==> config.mk <==
export PLATFORM = asap7
export DESIGN_NAME = instr_fetch_sequencer
export DESIGN_NICKNAME = d
export VERILOG_FILES = /design/src/rtl/instr_fetch_sequencer_pkg.sv /design/src/rtl/instr_fetch_sequencer_fetch_queue.sv /design/src/rtl/instr_fetch_sequencer.sv
export SDC_FILE = /design/constraint.sdc
export NUM_CORES = 1
export LEC_CHECK = 0
export BUFFER_PORTS_ARGS = -buffer_cell BUFx2_ASAP7_75t_R
export CAP_MARGIN = 5
export CORE_ASPECT_RATIO = 1.75
export CORE_MARGIN = 1.5
export CORE_UTILIZATION = 58
export CORNER = WC
export CTS_CLUSTER_DIAMETER = 30
export DETAILED_ROUTE_END_ITERATION = 7
export HOLD_SLACK_MARGIN = 15.0
export PLACE_DENSITY_LB_ADDON = 0.15
export SYNTH_ARGS = -nofsm -noshare
export SYNTH_HDL_FRONTEND = slang
export SYNTH_SLANG_ARGS = --single-unit
==> constraint.sdc <==
# times in ps, capacitances in fF
create_clock -name clk -period 655 [get_ports clk]
set_input_delay 131 -clock clk [delete_from_list [all_inputs] [get_ports clk]]
set_output_delay 131 -clock clk [all_outputs]
set_load 1 [all_outputs]
==> src/rtl/instr_fetch_sequencer_pkg.sv <==
// Shared types for the instruction fetch sequencer: FSM states, queue entry and constants.
// No logic; latency and backpressure are defined by the modules that import it.
package instr_fetch_sequencer_pkg;

    localparam int ILEN = 32;
    localparam logic [ILEN-1:0] NOP_INSTR = 32'h0000_0013;

    typedef enum logic [1:0] {
        IDLE  = 2'd0,
        REQ   = 2'd1,
        WAIT  = 2'd2,
        DRAIN = 2'd3
    } fetch_state_t;

    typedef struct packed {
        logic [31:0]     pc;
        logic [ILEN-1:0] instr;
    } fq_entry_t;

endpackage

==> src/rtl/instr_fetch_sequencer_fetch_queue.sv <==
// Fetch queue: power-of-two FIFO of {pc, instr}; head visible combinationally, push-to-head 1 cycle.
// Push while full is accepted only together with a pop; flush empties it and overrides push/pop.
module fetch_queue
    import instr_fetch_sequencer_pkg::*;
#(
    parameter int DEPTH = 2
) (
    input  logic                     clk,
    input  logic                     rst_n,
    input  logic                     push,
    input  fq_entry_t                push_entry,
    input  logic                     pop,
    input  logic                     flush,
    output fq_entry_t                head,
    output logic                     full,
    output logic                     empty,
    output logic [$clog2(DEPTH):0]   count
);

    localparam int AW = $clog2(DEPTH);

    fq_entry_t         mem [DEPTH];
    logic [AW-1:0]     wr_ptr;
    logic [AW-1:0]     rd_ptr;
    logic              do_push;
    logic              do_pop;

    assign empty   = (count == '0);
    assign full    = (count == (AW+1)'(DEPTH));
    assign do_pop  = pop && !empty;
    assign do_push = push && (!full || do_pop);
    assign head    = mem[rd_ptr];

    always_ff @(posedge clk or negedge rst_n) begin
        if (!rst_n) begin
            wr_ptr <= '0;
            rd_ptr <= '0;
            count  <= '0;
        end else if (flush) begin
            wr_ptr <= '0;
            rd_ptr <= '0;
            count  <= '0;
        end else begin
            if (do_push) wr_ptr <= wr_ptr + AW'(1);
            if (do_pop)  rd_ptr <= rd_ptr + AW'(1);
            count <= count + (AW+1)'(do_push) - (AW+1)'(do_pop);
        end
    end

    // Storage is pure datapath; the head is masked by empty at the top level.
    always_ff @(posedge clk) begin
        if (do_push && !flush) mem[wr_ptr] <= push_entry;
    end

endmodule

==> src/rtl/instr_fetch_sequencer.sv <==
// Instruction fetch sequencer: one outstanding imem request, responses queued for decode (grant-to-visible 2 cycles).
// Stops requesting when queue plus in-flight would overflow; decode stall holds the head stable.
module instr_fetch_sequencer
    import instr_fetch_sequencer_pkg::*;
#(
    parameter logic [31:0] RESET_PC = 32'h0000_0000,
    parameter int          FQ_DEPTH = 2
) (
    input  logic            clk,
    input  logic            rst_n,
    output logic            imem_req,
    output logic [31:0]     imem_addr,
    input  logic            imem_gnt,
    input  logic            imem_rvalid,
    input  logic [ILEN-1:0] imem_rdata,
    input  logic            redirect_valid,
    input  logic [31:0]     redirect_pc,
    output logic            if_valid,
    input  logic            if_ready,
    output logic [ILEN-1:0] if_instr,
    output logic [31:0]     if_pc,
    output logic            busy
);

    fetch_state_t               state;
    logic [31:0]                fetch_pc;
    logic [31:0]                inflight_pc;
    logic [31:0]                redirect_target;
    logic                       accept;
    logic                       redirect;
    logic                       push;
    logic                       pop;
    logic                       fq_full;
    logic                       fq_empty;
    logic [$clog2(FQ_DEPTH):0]  fq_count;
    fq_entry_t                  fq_head;
    fq_entry_t                  push_entry;

    // The very first post-reset cycle samples no input, so IDLE ignores redirects.
    assign redirect        = redirect_valid && (state != IDLE);
    assign redirect_target = redirect_pc & 32'hFFFF_FFFC;

    // Only REQ can issue, and nothing is outstanding there, so room == not full.
    assign imem_req  = (state == REQ) && !fq_full;
    assign imem_addr = fetch_pc;
    assign accept    = imem_req && imem_gnt;

    assign push       = (state == WAIT) && imem_rvalid && !redirect;
    assign pop        = !fq_empty && if_ready && !redirect;
    assign push_entry = '{pc: inflight_pc, instr: imem_rdata};

    assign if_valid = !fq_empty;
    assign if_instr = fq_empty ? NOP_INSTR : fq_head.instr;
    assign if_pc    = fq_empty ? RESET_PC  : fq_head.pc;
    assign busy     = (state == WAIT) || (state == DRAIN) || (fq_count != '0);

    always_ff @(posedge clk or negedge rst_n) begin
        if (!rst_n) begin
            state       <= IDLE;
            fetch_pc    <= RESET_PC;
            inflight_pc <= RESET_PC;
        end else begin
            case (state)
                IDLE: state <= REQ;
                REQ: begin
                    if (accept) begin
                        inflight_pc <= fetch_pc;
                        fetch_pc    <= fetch_pc + 32'd4;
                        state       <= redirect ? DRAIN : WAIT;
                    end
                    if (redirect) fetch_pc <= redirect_target;
                end
                WAIT: begin
                    // A response landing in the redirect cycle is already the one to drop.
                    if (redirect) begin
                        fetch_pc <= redirect_target;
                        state    <= imem_rvalid ? REQ : DRAIN;
                    end else if (imem_rvalid) begin
                        state <= REQ;
                    end
                end
                DRAIN: begin
                    if (redirect)    fetch_pc <= redirect_target;
                    if (imem_rvalid) state    <= REQ;
                end
                default: state <= IDLE;
            endcase
        end
    end

    fetch_queue #(
        .DEPTH (FQ_DEPTH)
    ) u_fetch_queue (
        .clk        (clk),
        .rst_n      (rst_n),
        .push       (push),
        .push_entry (push_entry),
        .pop        (pop),
        .flush      (redirect),
        .head       (fq_head),
        .full       (fq_full),
        .empty      (fq_empty),
        .count      (fq_count)
    );

endmodule

Yosys cells after proc, flatten, opt, wreduce, memory -nomap -nowiden
Memories as Yosys holds them, arrays and structs flattened.
Index checks and enable logic that the tools add are counted.
{ "op_classes": {"n_addsub": 5, "n_mul": 0, "div": 0, "magnitude_cmp": 0, "eq_ne": 7, "n_shift": 0, "mux": 19, "n_bitwise": 0, "reduce_logical": 26} }
{ "ops": {"columns": ["op", "n"], "rows": [
  ["32-bit two-way mux", 5],
  ["32-bit one-hot mux with 2 select lines", 1],
  ["32-bit by 3-bit adder with 32-bit output (second input constant)", 1],
  ["1-bit logical AND", 10],
  ["2-bit two-way mux", 5],
  ["2-bit nonzero test", 5],
  ["2-bit one-hot mux with 4 select lines", 1],
  ["1-bit two-way mux", 7],
  ["2-bit == test (second input constant)", 3],
  ["2-bit zero test", 2],
  ["1-bit zero test", 3],
  ["1-bit logical OR", 3],
  ["3-bit inequality test (second input constant)", 1],
  ["3-bit AND reduction", 1],
  ["1-bit adder (second input constant)", 2],
  ["2-bit by 1-bit adder with 2-bit output", 1],
  ["2-bit by 1-bit == test with 1-bit output (second input constant)", 1],
  ["2-bit by 1-bit inequality test with 1-bit output (second input constant)", 1],
  ["2-bit inequality test (second input constant)", 1],
  ["2-bit AND reduction", 1],
  ["2-bit OR reduction", 1],
  ["2-bit by 1-bit subtractor with 2-bit output", 1]
]} }
{ "word_totals": {"register_bits": 70, "latch_bits": 0, "ramBits": 128, "romBits": 0, "inputBits": 70, "output_inout_bits": 99, "wordCells": 64, "mem_count": 1} }
{ "memory_table": {"columns": ["name", "words", "word_bits", "read_ports", "rd_clocked_by_memory_dff", "wr", "line", "source"], "rows": [
  ["u_fetch_queue.mem", 2, 64, 1, 0, 1, "instr_fetch_sequencer_fetch_queue.sv:22", "fq_entry_t mem [DEPTH];"]
]} }

Logic depth before layout (Yosys ltp)
Gate-level depths: netlist of run 1.
{ "logic_depth": {"ltp_word": 10, "depth_mapped": 9, "ltp_nobuf": 5} }

Cells and area by module
From an unflattened synthesis of run 1, not the netlist that was laid out.
{ "unflattened": {"cells_unflattened": 1133, "area_unflattened_um2": 149.897} }
{ "modules_own_cells": {"columns": ["module", "instances", "cells_per_inst", "area_per_inst_um2", "seq_area_each_um2"], "rows": [
  ["fetch_queue", 1, 666, 90.688, 38.841],
  ["instr_fetch_sequencer", 1, 467, 59.209, 23.503]
]} }

Least setup slack after synthesis of run 1
OpenSTA, ideal clock, no wires.
{ "synth_path": {"kind": "register to register", "startpoint": "reg fetch_pc[19] (netlist: imem_addr[19])", "endpoint": "reg fetch_pc[25] (netlist: imem_addr[25])", "setup_time_ps": 10.6, "arrival_ps": 477.1, "required_time_ps": 644.4, "path_slack_ps": 167.4, "stages_incl_launch_ff": 7, "n_path_buf": 1, "synth_period_minus_slack_ps": 487.6, "cell_sequence": "DFFASRHQNx1 -> OR5x1 -> OR3x2 -> OR2x6 -> OR5x1 -> OA211x2 -> BUFx6f"} }
{ "synth_via": {"elab_chain_cells": 4} }
{ "synth_lines": {"columns": ["element", "line", "source"], "rows": [
  ["from (decl)", "instr_fetch_sequencer.sv:26", "logic [31:0] fetch_pc;"],
  ["from (signal assigned)", "instr_fetch_sequencer.sv:68", "fetch_pc <= fetch_pc + 32'd4;"],
  ["from (signal assigned)", "instr_fetch_sequencer.sv:71", "if (redirect) fetch_pc <= redirect_target;"],
  ["from (signal assigned)", "instr_fetch_sequencer.sv:76", "fetch_pc <= redirect_target;"],
  ["32-bit by 3-bit adder with 32-bit output", "instr_fetch_sequencer.sv:68", null],
  ["32-bit two-way mux", "instr_fetch_sequencer.sv:66", "if (accept) begin"],
  ["32-bit two-way mux", "instr_fetch_sequencer.sv:71", null],
  ["32-bit one-hot mux with 2 select lines", "instr_fetch_sequencer.sv:63", "case (state)"]
]} }
Every way passes these cells. The select of a mux whose other input is x is not followed.
A chain may end at the register's enable or synchronous reset.

Final worst setup path of run 1
{ "layout_path": {"startpoint": "reg u_fetch_queue.count[1]", "endpoint": "out if_pc[14]"} }
{ "layout_via": {"elab_chain_cells": 2} }
{ "layout_lines": {"columns": ["element", "line", "source"], "rows": [
  ["from (decl)", "instr_fetch_sequencer_fetch_queue.sv:17", "output logic [$clog2(DEPTH):0] count"],
  ["from (signal assigned)", "instr_fetch_sequencer_fetch_queue.sv:46", "count <= count + (AW+1)'(do_push) - (AW+1)'(do_pop);"],
  ["2-bit zero test", "instr_fetch_sequencer_fetch_queue.sv:28", "assign empty = (count == '0);"],
  ["32-bit two-way mux", "instr_fetch_sequencer.sv:54", "assign if_pc = fq_empty ? RESET_PC : fq_head.pc;"],
  ["to (decl)", "instr_fetch_sequencer.sv:21", "output logic [31:0] if_pc,"]
]} }
Every way passes these cells.

==> summary by stage, run 1 <==
Critical path
The type of element capturing the critical path is a primary output. In this run the critical register-to-register path is launched from state[1]$_DFFE_PN0P_. The signal on the critical path passes through NAND2x1 -> BUFx4f -> OA211x2 -> BUFx2. The critical path crosses 4 cells after its start point. Broken down by cell family, the worst path's largest delay share belongs to buffers and inverters. Across all register-to-register paths, the minimum setup slack is 130 ps. The worst register-to-register path ends at u_fetch_queue.mem[0][40]$_DFFE_PP_. The critical path is of the reg2out type.

The critical path required time is 524 ps. The worst setup path is launched from a register. The largest individual stage delay along the critical path comes from the cell DFFASRHQNx1. In this run the worst path has a maximum fanout of 65. The critical path data arrival time is 482 ps.

The worst register-to-register path has a depth of 6. The count of buffering cells on the critical path with inverters included is 2. In this design, the stage delay of the slowest critical-path cell is 114 ps.

Hold path
The class of the tightest hold or removal check is in2async.

STA
The number of endpoints with negative hold slack in the final report is 0. The total count of max-transition violations in the final report was 0. Summed over all failing endpoints, the final setup total negative slack is 0 ps.

The worst max-slew margin expressed relative to the limit is 0.226. Static timing analysis puts the maximum clock frequency at 1630 MHz. Setup violations remaining at the end of the flow were counted as 0. Setup repair after global routing left no endpoint under its margin. At the pin with the least slew margin, the transition time is 248 ps. The share of the clock period used by the worst path after layout is 0.935.

On the final layout, the worst clock skew is 8.39 ps. The shortest period the worst path allows is 613 ps.

Power and ir drop
The cell area power density is 6180 mW/mm2. For this design the static power due to leakage is 1860 nW. The peak ir drop on the vdd network is 2.15 mV.

Global route
The largest net degree at the start of global routing is 66. The number of global-route vias before repair is 8397. The first-pass GRT wire length is 4.18 mm. After global routing the overflow that remains totals 0.

In the global route stage, overall resource usage came out at 0.0936.

Final layout
In the final layout, flip-flops and latches occupy 61.2 um2. In the final layout, the share of cells above drive strength 1 is 0.377. The finished cells cover 156 um2. At the end of the flow the core is filled with cells to 0.662.

The diode insertion count for antenna repair is 0. Relative to the synthesized area, the layout overhead comes to 12.5%. The count of fill cells added during filler insertion is 1315. At the end of the flow, the number of nets in the layout was 1278. The area occupied by multi-input gates is 62.0 um2.

Outcome
The flow ran to the end, and the final reports show no timing, DRC or antenna violations.

Route
The first routing iteration left 217 violations. In the detailed route, the total length drawn on M3 is 1.30 mm. The routed length on M4 is 278 um. Once detail routing completed, the nets flagged for antenna violations numbered 0.

The final route contains 9386 vias. The total wire length after detailed routing is 2.67 mm. Dividing the detail-routed wire length by the instance count gives 1.94 um.

The highest metal layer carrying signal wires in the routed design is M5. After detailed routing, the number of vias per cell comes to 6.85. For this run, the detailed router's first-pass iteration total came to 4.

In the routed design, unresolved DRC markers number 0. In the final routing, the length of wire on M2 measures 993 um.

Clock tree
The TritonCTS sink count is 190. The number of clock buffers inserted by TritonCTS is 17. The cell sitting at the root of the clock tree is a BUFx4. TritonCTS built the clock tree. The clock tree synthesis step divided the H-tree into 4 levels.

After clock tree synthesis, the clock-pin slew on the worst setup and hold paths is 26 ps. The maximum clock insertion buffer count is 2. The clock reaches the later pin of the worst-skew pair after 128 ps.

Placement
The placed instances occupy a cell area of 150 um2. The number of port buffers is 162. The half-perimeter wire length of the detailed placement result is 1.93 mm. The weighted congestion reported at the end of routability-driven placement is 0.544.

Synth
Of the total synthesized cell area, the portion taken by XOR and XNOR cells is 0.00116. After synthesis, the netlist uses 32 different library cells. Of the total synthesized cell area, the portion taken by AND, OR, NAND and NOR gates is 0.196. The synthesis-stage register bit count is 190. In this run the cell area of the synthesized design comes to 138 um2. The largest family of logic cells by synthesized area is compound AO/OA/AOI/OAI gates. Of the total synthesized cell area, the portion taken by full adders, half adders and majority gates is 0.

The portion of the post-synthesis area used by sequential elements is 0.442. Counting flops with an async set or reset pin after synthesis yields a share of 0.347. The most frequently used flop master after synthesis is DFFHQNx1. The synthesis warning total is 1. The synthesized area divided by synthesized cell count is 0.130 um2. The number of cells produced by synthesis is 1064. The post-synthesis compound-gate area fraction is 0.251.

Floorplanning
169 I/O pins were placed. Measured along the x axis, the die boundary spans 14.7 um. For this configuration, the core starts out at a cell density of 0.588. The vertical die dimension is 23.4 um.

The die covers 344 um2. The placeable core region is 235 um2. The row count is 75.

Run
Max-cap violations in this run came to 0.
synth_stat cells (3+ instances only):
master	count	area share
AND2x2	66	0.042
AND3x1	10	0.0063
AO21x1	100	0.063
AOI21x1	35	0.030
AOI22x1	17	0.018
BUFx2	141	0.074
DFFASRHQNx1	66	0.18
DFFHQNx1	124	0.26
INVx1	100	0.032
NAND2x1	133	0.084
NOR2x1	35	0.022
OA211x2	63	0.053
OA21x2	78	0.058
OA22x2	3	0.0032
OAI21x1	14	0.012
OAI22x1	11	0.012
OR2x2	10	0.0063
OR3x1	24	0.015
OR4x1	13	0.0096
OR5x1	5	0.0042
flip-flops by register name, summed over array words and instances, names as in the netlist:
signal,cells
state,2
u_fetch_queue.rd_ptr,1
u_fetch_queue.wr_ptr,1
inflight_pc,30
u_fetch_queue.count,2
imem_addr,30
u_fetch_queue.mem,124
logic make-up (layout without fill, tap and decap cells):
family          count (synthesis)  count (layout)
compound gates                324             324
simple gates                  303             303
buf+inv                       244             333
flops                         190             190
other cells                     2              70
xor+xnor                        1               1
area by class of cell:
type,instances,area share
Clock buffer,25,0.0298
Timing Repair Buffer,201,0.0989
Multi-Input combinational cell,628,0.399
Tap cell,150,0.0281
Sequential cell,190,0.393
Tie cell,70,0.0197
Inverter,100,0.0281
Clock inverter,7,0.00375
layout by cell type, fill, tap and decap left out, types with 4 or more instances in the layout:
cell type,netlist,layout
TIELOx1,1,4
OR2x2,10,10
INVx1,100,100
OR4x1,13,13
BUFx10,0,17
NOR2x1,35,35
INVx3,0,4
AND3x1,10,10
BUFx3,1,6
AOI22x1,17,17
BUFx6f,2,7
TIEHIx1,1,66
OR5x1,5,5
OA21x2,78,78
OAI21x1,14,14
BUFx2,141,188
DFFASRHQNx1,66,66
AO21x1,100,99
OR3x1,24,24
OA211x2,63,63
AOI21x1,35,35
DFFHQNx1,124,124
NAND2x1,133,133
AND2x2,66,66
OAI22x1,11,11
power by group:
part           internal, mW  switching, mW  total (mW)
clock network         0.117         0.0960       0.213
logic                 0.142          0.120       0.263
registers             0.403         0.0811       0.485
routing by layer:
layer,GRT usage,vias to the layer above
M2,0.207,5085
M7,0,-
M6,0,0
M3,0.187,540
M5,0.0290,0
M1,-,3684
M4,0.0352,77
worst max path at each step:
| stage | startpoint | to | slack [ps] |
|---|---|---|---|
| floorplan | imem_addr[19]$_DFFE_PN0P_ | imem_addr[25]$_DFFE_PN0P_ | 167 |
| global placement | redirect_valid | u_fetch_queue.mem[0][26]$_DFFE_PP_ | 131 |
| detailed placement | redirect_valid | u_fetch_queue.mem[0][29]$_DFFE_PP_ | 128 |
| CTS | u_fetch_queue.count[1]$_DFF_PN0_ | if_pc[14] | 2 |
| global route | u_fetch_queue.count[1]$_DFF_PN0_ | if_pc[14] | 12 |
| finish | u_fetch_queue.count[1]$_DFF_PN0_ | if_pc[14] | 42 |
what timing repair did:
| item | 4_1_cts | 5_1_grt |
|---|---|---|
| hold endpoints to repair | 23 | 1 |
| pin swaps | 0 | 0 |
| setup endpoints to repair | 59 | 59 |
| resized for setup | 1 | 1 |
| hold buffers | 1 | 1 |
| setup buffers | 2 | 4 |
per-stage QoR:
stage | std cells | worst slack [ps] | total power, mW | hold WS [ps]
floorplan | 1132 | 167 | 0.703 | 76.7
global placement | 1331 | 131 | 0.751 | 78.7
detailed placement | 1331 | 128 | 0.755 | 79.3
CTS | 1366 | 2.09 | 0.964 | 17.4
global route | 1371 | 12.5 | 0.994 | 24.8
finish | 1371 | 42.3 | 0.961 | 33.2
(Power assumes the default switching activity.)
==> run 2, diff against run 1 <==
--- a/config.mk
+++ b/config.mk
@@ -9,7 +9,7 @@
 export CAP_MARGIN = 5
 export CORE_ASPECT_RATIO = 1.75
 export CORE_MARGIN = 1.5
-export CORE_UTILIZATION = 58
+export CORE_UTILIZATION = 56
 export CORNER = WC
 export CTS_CLUSTER_DIAMETER = 30
 export DETAILED_ROUTE_END_ITERATION = 7
@@ -18,3 +18,4 @@
 export SYNTH_ARGS = -nofsm -noshare
 export SYNTH_HDL_FRONTEND = slang
 export SYNTH_SLANG_ARGS = --single-unit
+export TNS_END_PERCENT = 5
==> run 2 against run 1 <==
Net effect: maximum frequency shrank 2.0%; first-iteration DRC count grew 18%; routed wire length is the same; critical path depth is the same; sequential share of layout area grew 0.20 points; cell count shrank 0.80%; worst hold slack lost 0.22 ps; clock skew shrank 0.46 ps; design area shrank 0.52%; largest power group unchanged.
==> summary by stage, run 2 (synthesized netlist as in run 1, its figures left out) <==
Clock tree
TritonCTS created 17 clock buffers. Gates resized during post-CTS repair numbered 0. The TritonCTS sink count is 190. The H-tree was split into 4 levels. The clock latency on the worst-skew pair is 128 ps.

The TritonCTS clock tree is done. Clock-pin slew was measured on the worst setup and hold paths at 25 ps. The clock root buffer is BUFx4. Buffers added to address setup during post-CTS repair amount to 0. No sink is reached through more buffers than the 2 on the longest clock path.

Final layout
The number of nets in the layout is 1265. Ranked by flip-flop count, first place goes to u_fetch_queue.mem. In the final layout, flip-flops and latches occupy 61.2 um2. The share of post-route cells with drive strength above 1 is 0.370.

The flip-flop count of the largest register after layout is 124. The count of fill cells added during filler insertion is 1437. The area occupied by multi-input gates is 62.0 um2. 0 antenna diodes ended up in the layout. Compared with the post-synthesis result, the final layout area differs by 11.9%. After routing the design area is 155 um2. The library cells used most frequently in the layout, excluding fill and tap cells, are BUFx2 (176), NAND2x1 (133), DFFHQNx1 (124). The commonest non-fill, non-tap cell in the layout is BUFx2.

Route
The first detailed-routing pass took 4 iterations. The routed wirelength normalized by instance count is 1.96 um. The total wire length after detailed routing is 2.67 mm. The sum of M3 wire segment lengths after detailed routing is 1.29 mm. The number of vias per cell is 6.78. The remaining design rule violation count is 0. The vias after detailed routing is 9226. The iteration-0 DRC count of the detailed router is 256. For this block, wires on M2 add up to 1.03 mm. The post-route antenna net violation count is 0. Wire segments on M4 add up to 252 um in the final route.

Placement
The half-perimeter wire length of the detailed placement result is 1.93 mm. The number of port buffers is 162. In this run the cell area measured after placement is 149 um2. The weighted congestion reported at the end of routability-driven placement is 0.550.

STA
At the pin with the least slew margin, the transition time is 246 ps. The worst-case hold slack is 33.0 ps. The total count of max-transition violations in the final report came to 0. Setup repair after global routing left no endpoint under its margin. The timing-limited maximum frequency is 1600 MHz.

On the final layout, the worst clock skew is 7.93 ps. The count of final setup violators is 0. The worst pin sits at a relative slew slack of 0.233. Of the available clock period, the critical path in the final layout requires 0.954. The worst path needs 625 ps of the cycle, external delays included.

The number of endpoints with negative hold slack in the final report is 0. The accumulated negative setup slack is 0 ps.

Floorplanning
The die boundary width is 14.9 um. The starting utilization of the core area is 0.570. The full die area is 354 um2. The row count is 76.

In this run the count of I/O pins placed on the die edge is 169. After floorplanning, the core was sized to cover 243 um2. The vertical die dimension is 23.8 um.

Critical path
The count of buffering cells on the critical path with inverters included is 2. The critical path startpoint category is a register. The category of cells accounting for the largest share of critical-path delay is flip-flops. The library cell contributing the largest single delay on the critical path is DFFASRHQNx1. The signal on the critical path passes through NAND2x1 -> BUFx5 -> OA211x2 -> BUFx2.

Of all nets on the critical path, the largest fanout is 65. Data on the critical path arrives at its endpoint at 494 ps. The setup path with the least slack is of type reg2out. In this design, the stage delay of the slowest critical-path cell is 132 ps. The type of element capturing the critical path is a primary output. The critical path required time is 524 ps.

Power and ir drop
The leakage power of the design is 1840 nW. The design draws 0.968 mW. The cell area power density is 6250 mW/mm2.

The peak ir drop on the vdd network is 2.18 mV.

Outcome
The flow ran to the end, and the final reports show no timing, DRC or antenna violations.

Hold path
The class of the tightest hold or removal check is in2reg.

Global route
The remaining global-route overflow is 0. The largest net degree at the start of global routing is 67. For this run, the total global-route usage over all layers was measured as 0.0918.

The first-pass GRT wire length is 4.23 mm. The number of global-route vias before repair is 8483.

Run
The max-capacitance violation count is 0.
-- run 2: cell types whose count changed in the layout (fill, tap and decap cells not counted) --
cell,delta
BUFx2,-12
BUFx10,+3
BUFx6f,-3
BUFx8,+3
INVx3,-3
BUFx4,+2
BUFx4f,-2
INVx5,-2
BUFx24,-1
BUFx3,+1
BUFx5,+1
-- run 2: cell type report --
cell class                      count  area share
Sequential cell                   190       0.395
Tap cell                          152      0.0286
Tie cell                           70      0.0198
Inverter                          100      0.0283
Multi-Input combinational cell    628       0.401
Clock buffer                       30      0.0346
Clock inverter                      2     0.00104
Timing Repair Buffer              188      0.0919
-- run 2: per-stage QoR --
stage / instances / util / setup slack (ps)
after floorplan: 1132 / - / 167
after global placement: 1326 / 0.615 / 132
after detailed placement: 1326 / 0.615 / 131
after CTS: 1358 / 0.637 / 24.0
after global routing: 1360 / 0.638 / 1.54
final: 1360 / 0.638 / 30.0
-- run 2: what timing repair did --
action	4_1_cts	5_1_grt
endpoints found under the setup margin	0	0
hold buffers	0	2
hold endpoints to repair	0	8
-- run 2: path summary, 6_finish.rpt --
check,slack (ps),to,cells past startpoint,startpoint
min reg2reg,79,u_fetch_queue.mem[0][51]$_DFFE_PP_,1,u_fetch_queue.mem[0][51]$_DFFE_PP_
max in group asynchronous,435,inflight_pc[12]$_DFFE_PN0P_,3,rst_n
max reg2reg,118,imem_addr[25]$_DFFE_PN0P_,5,imem_addr[11]$_DFFE_PN0P_
min,33,imem_addr[14]$_DFFE_PN0P_,3,redirect_pc[14]
max,30,if_pc[14],4,u_fetch_queue.count[1]$_DFF_PN0_
min in group asynchronous,43,u_fetch_queue.count[1]$_DFF_PN0_,2,rst_n
-- run 2: where the power goes --
part           switching, mW  internal [mW]  total [mW]
Clock                 0.0910          0.130       0.221
Combinational          0.120          0.141       0.262
Sequential            0.0807          0.403       0.485
-- run 2: metal layers --
metal | share of wire | global-route usage | up-vias
M1 | - | - | 3658
M2 | 0.39 | 0.197 | 5015
M3 | 0.48 | 0.189 | 475
M4 | 0.095 | 0.0350 | 78
M5 | 0.033 | 0.0282 | 0
M6 | 0 | 0 | 0
M7 | 0 | 0 | -
-- run 2: worst register-to-register path, stage delays in order (launching register included) --
cell	delay [ps]
DFFASRHQNx1	122
OR4x1	86
OR4x1	114
OR2x6	72
OR5x1	73
OA211x2	59
==> run 3, diff against run 2 <==
--- a/config.mk
+++ b/config.mk
@@ -5,6 +5,7 @@
 export SDC_FILE = /design/constraint.sdc
 export NUM_CORES = 1
 export LEC_CHECK = 0
+export ABC_AREA = 1
 export BUFFER_PORTS_ARGS = -buffer_cell BUFx2_ASAP7_75t_R
 export CAP_MARGIN = 5
 export CORE_ASPECT_RATIO = 1.75
==> run 3 against run 2 <==
Net effect: sequential power shrank 3%; critical path depth rose by 2; synthesized cell count is 7.9% higher; cell count increased by 11%; combinational power up 31%; register-to-register slack lost 13 ps; largest power group unchanged; highest routed layer unchanged.
==> summary by stage, run 3 <==
Power and ir drop
Of the total power, the share spent switching nets is 0.325. The switching power of the nets is 0.334 mW. For this design the static power due to leakage is 1970 nW.

The share of total power in the clock network is 0.207. The cell area power density is 6300 mW/mm2. Cell internal power was estimated by the tool at 0.691 mW. The part of the total power dissipated in sequential elements is 0.459. The worst-case IR drop observed on VDD is 2.34 mV. Of the total power, combinational logic draws 0.334.

Clock tree
After clock tree synthesis, the clock-pin slew on the worst setup and hold paths is 26 ps. The TritonCTS sink count is 190. Clock tree synthesis selected as its root buffer the cell BUFx4. The H-tree depth is 4. For this design, the CTS-stage hold fixing added 0 buffers. TritonCTS built the clock tree. The maximum clock insertion buffer count is 2. Counting the buffers created by CTS gives 17. The clock latency on the worst-skew pair is 128 ps.

Synth
Of the total synthesized cell area, the portion taken by XOR and XNOR cells is 0. The post-synthesis compound-gate area fraction was 0.273. The synthesis warning total is 1.

The number of cells produced by synthesis is 1148. The synthesized area divided by synthesized cell count is 0.126 um2. Among all flip-flop cells after synthesis, the most frequent one is DFFHQNx1.

The synthesized area is 145 um2. After synthesis, the largest family of logic cells by area is compound AO/OA/AOI/OAI gates. The number of library cell types mapped by synthesis is 30.

Of the post-synthesis cell area, the dominant cell type holds 0.250. Of all cell types, the one taking the most synthesized area is DFFHQNx1. The synthesis-stage register bit count is 190. The most frequent cell after synthesis is INVx1. The fraction of registers with async set/reset is 0.347. Sorting the synthesized cells by area gives the leading types as DFFHQNx1 (25%), DFFASRHQNx1 (17%), NOR2x1 (12%), OA21x2 (9.2%), AO21x2 (7.7%). Of the total synthesized cell area, the portion taken by full adders, half adders and majority gates is 0. After synthesis, the most frequently instantiated cells are INVx1 (209), NOR2x1 (192), OA21x2 (130). The portion of the post-synthesis area used by sequential elements is 0.423. The basic-gate share of the synthesized area counting and, or, nand and nor cells is 0.180.

Global route
The largest net degree at the start of global routing is 64. Across every metal layer, demand over resource in global routing totals 0.0904. The total overflow left after global routing is 0. The first-pass GRT wire length is 4.33 mm.

The number of global-route vias before repair is 8910.

STA
The worst clock skew is 8.31 ps. The timing-limited maximum frequency is 1590 MHz. The tightest hold path in the finished design has a slack of 32.4 ps. Setup repair after global routing left no endpoint under its margin. The number of endpoints with negative hold slack in the final report came to 0. For the pin with the worst max-slew slack, the measured transition is 243 ps. In this run the tightest slew margin relative to its limit is 0.240.

The total count of max-transition violations in the final report is 0. Of the available clock period, the critical path in the final layout requires 0.961. The accumulated negative setup slack is 0 ps.

The shortest period the worst path allows is 629 ps. Setup violations remaining at the end of the flow were counted as 0.

Route
The vias after detailed routing is 9532. The remaining design rule violation count is 0. The pre-antenna-repair detailed-routing pass consisted of 3 iterations.

Summed over all layers, the routed wires come to 2.71 mm. The first routing iteration left 197 violations. The count of nets left with antenna violations once routing finished came out at 0.

After detailed routing, the average wire length per cell comes to 1.79 um. After detailed routing, the number of vias per cell comes to 6.29.

Critical path
Of all nets on the critical path, the largest fanout is 31. For the worst flop-to-flop path, the logic depth is 8. The type of element capturing the critical path is a primary output. For the worst setup path, the data required time is 524 ps.

The worst register-to-register path begins at state[1]$_DFFE_PN0P_. The worst register-to-register path has a setup slack of 104 ps. The critical path startpoint category is a register. The endpoint identified for the worst register-to-register timing path is u_fetch_queue.mem[0][42]$_DFFE_PP_. The worst setup path is of the reg2out kind. The critical path data arrival time is 498 ps.

Floorplanning
The full die area is 368 um2. In this run the core area contains 78 standard-cell rows. The vertical die dimension is 24.3 um. The number of top-level pins is 169. The core region is 255 um2. The starting utilization of the core area is 0.568. From left edge to right edge, the die measures 15.2 um.

Outcome
The run finished with clean final reports.

Placement
The half-perimeter wire length of the detailed placement result is 1.96 mm. The number of instances in the placed design is 1482. The weighted congestion reported at the end of routability-driven placement is 0.549. Port buffering added 162 buffers.

Hold path
Counting instances, the worst hold path has a depth of 3. The worst hold path belongs to the class in2reg. For hold timing, the worst endpoint is imem_addr[4]$_DFFE_PN0P_. In this run the most critical hold path is launched from redirect_pc[4].

Final layout
The layout overhead on the synthesized area is 12.6%. The final non-filler cell total is 1515. The top cell types in the final layout, fill and taps aside, are INVx1 (206), NOR2x1 (192), BUFx2 (168).

The final layout contains 1416 nets. The commonest non-fill, non-tap cell in the layout is INVx1. The diode insertion count for antenna repair is 0. The register with the most flip-flops in the layout has 124 of them. u_fetch_queue.mem holds more flip-flops than any other register. Of the cells placed in the final design, the portion with a size suffix greater than 1 is 0.352.

Run
The tool flagged a number of max-cap violations equal to 0.
run 3: cell families (layout without fill, tap and decap cells):
family,Yosys count,after routing
AOI/OAI and AO/OA,386,386
buffers and inverters,281,424
DFF,190,190
other,2,70
and+or+nand+nor,289,289
run 3: how the worst max path moves through the flow:
stage | from | endpoint | slack (ps)
finish | u_fetch_queue.count[1]$_DFF_PN0_ | if_pc[12] | 26
global route | u_fetch_queue.count[1]$_DFF_PN0_ | if_pc[12] | 0.5
CTS | u_fetch_queue.rd_ptr$_DFFE_PN0P_ | if_pc[11] | 10
detailed placement | redirect_valid | u_fetch_queue.mem[0][42]$_DFFE_PP_ | 98
global placement | redirect_valid | u_fetch_queue.mem[0][40]$_DFFE_PP_ | 101
floorplan | state[1]$_DFFE_PN0P_ | u_fetch_queue.mem[0][54]$_DFFE_PP_ | 203
run 3: per-stage QoR:
step           power [mW]  worst slack (ps)  cell area, um2   util
2_1_floorplan       0.755               203             148      -
3_3_place_gp        0.820               101             158  0.618
3_5_place_dp        0.823              97.8             158  0.618
4_1_cts              1.03              10.2             163  0.640
5_1_grt              1.07             0.546             163  0.640
6_report             1.03              25.6             163  0.640
run 3: area by class of cell:
cell class	instances	area, um2
well taps	156	4.55
inverters	210	9.30
clock inverters	7	0.569
flip-flops and latches	190	61.2
clock buffers	25	4.67
repair buffers	182	14.0
tie cells	70	3.06
fillers	1512	91.8
multi-input cells	675	65.7
run 3: critical path, stage by stage (launching register included):
cell and delay [ps]:
DFFASRHQNx1 101, AND2x2 60, INVx4 37, BUFx10 56, OA21x2 38, OA21x2 36
BUFx2 32
run 3: power groups by stage:
stage	clock (mW)	combinational (mW)	sequential (mW)
6_report	0.213	0.343	0.472
5_1_grt	0.225	0.364	0.477
4_1_cts	0.216	0.346	0.472
3_5_place_dp	0	0.343	0.481
3_3_place_gp	0	0.340	0.480
2_1_floorplan	0	0.282	0.473
run 3: what timing repair did:
action,4_1_cts,5_1_grt
resized for setup,3,2
setup buffers,1,0
pin swaps,0,0
endpoints found under the setup margin,45,53
run 3: layer usage:
| layer | routed length (um) | part of all wire | GRT usage |
|---|---|---|---|
| M2 | 1040 | 0.38 | 0.197 |
| M3 | 1340 | 0.50 | 0.189 |
| M4 | 236 | 0.087 | 0.0300 |
| M5 | 86 | 0.032 | 0.0246 |
| M6 | 0 | 0 | 0 |
| M7 | 0 | 0 | 0 |
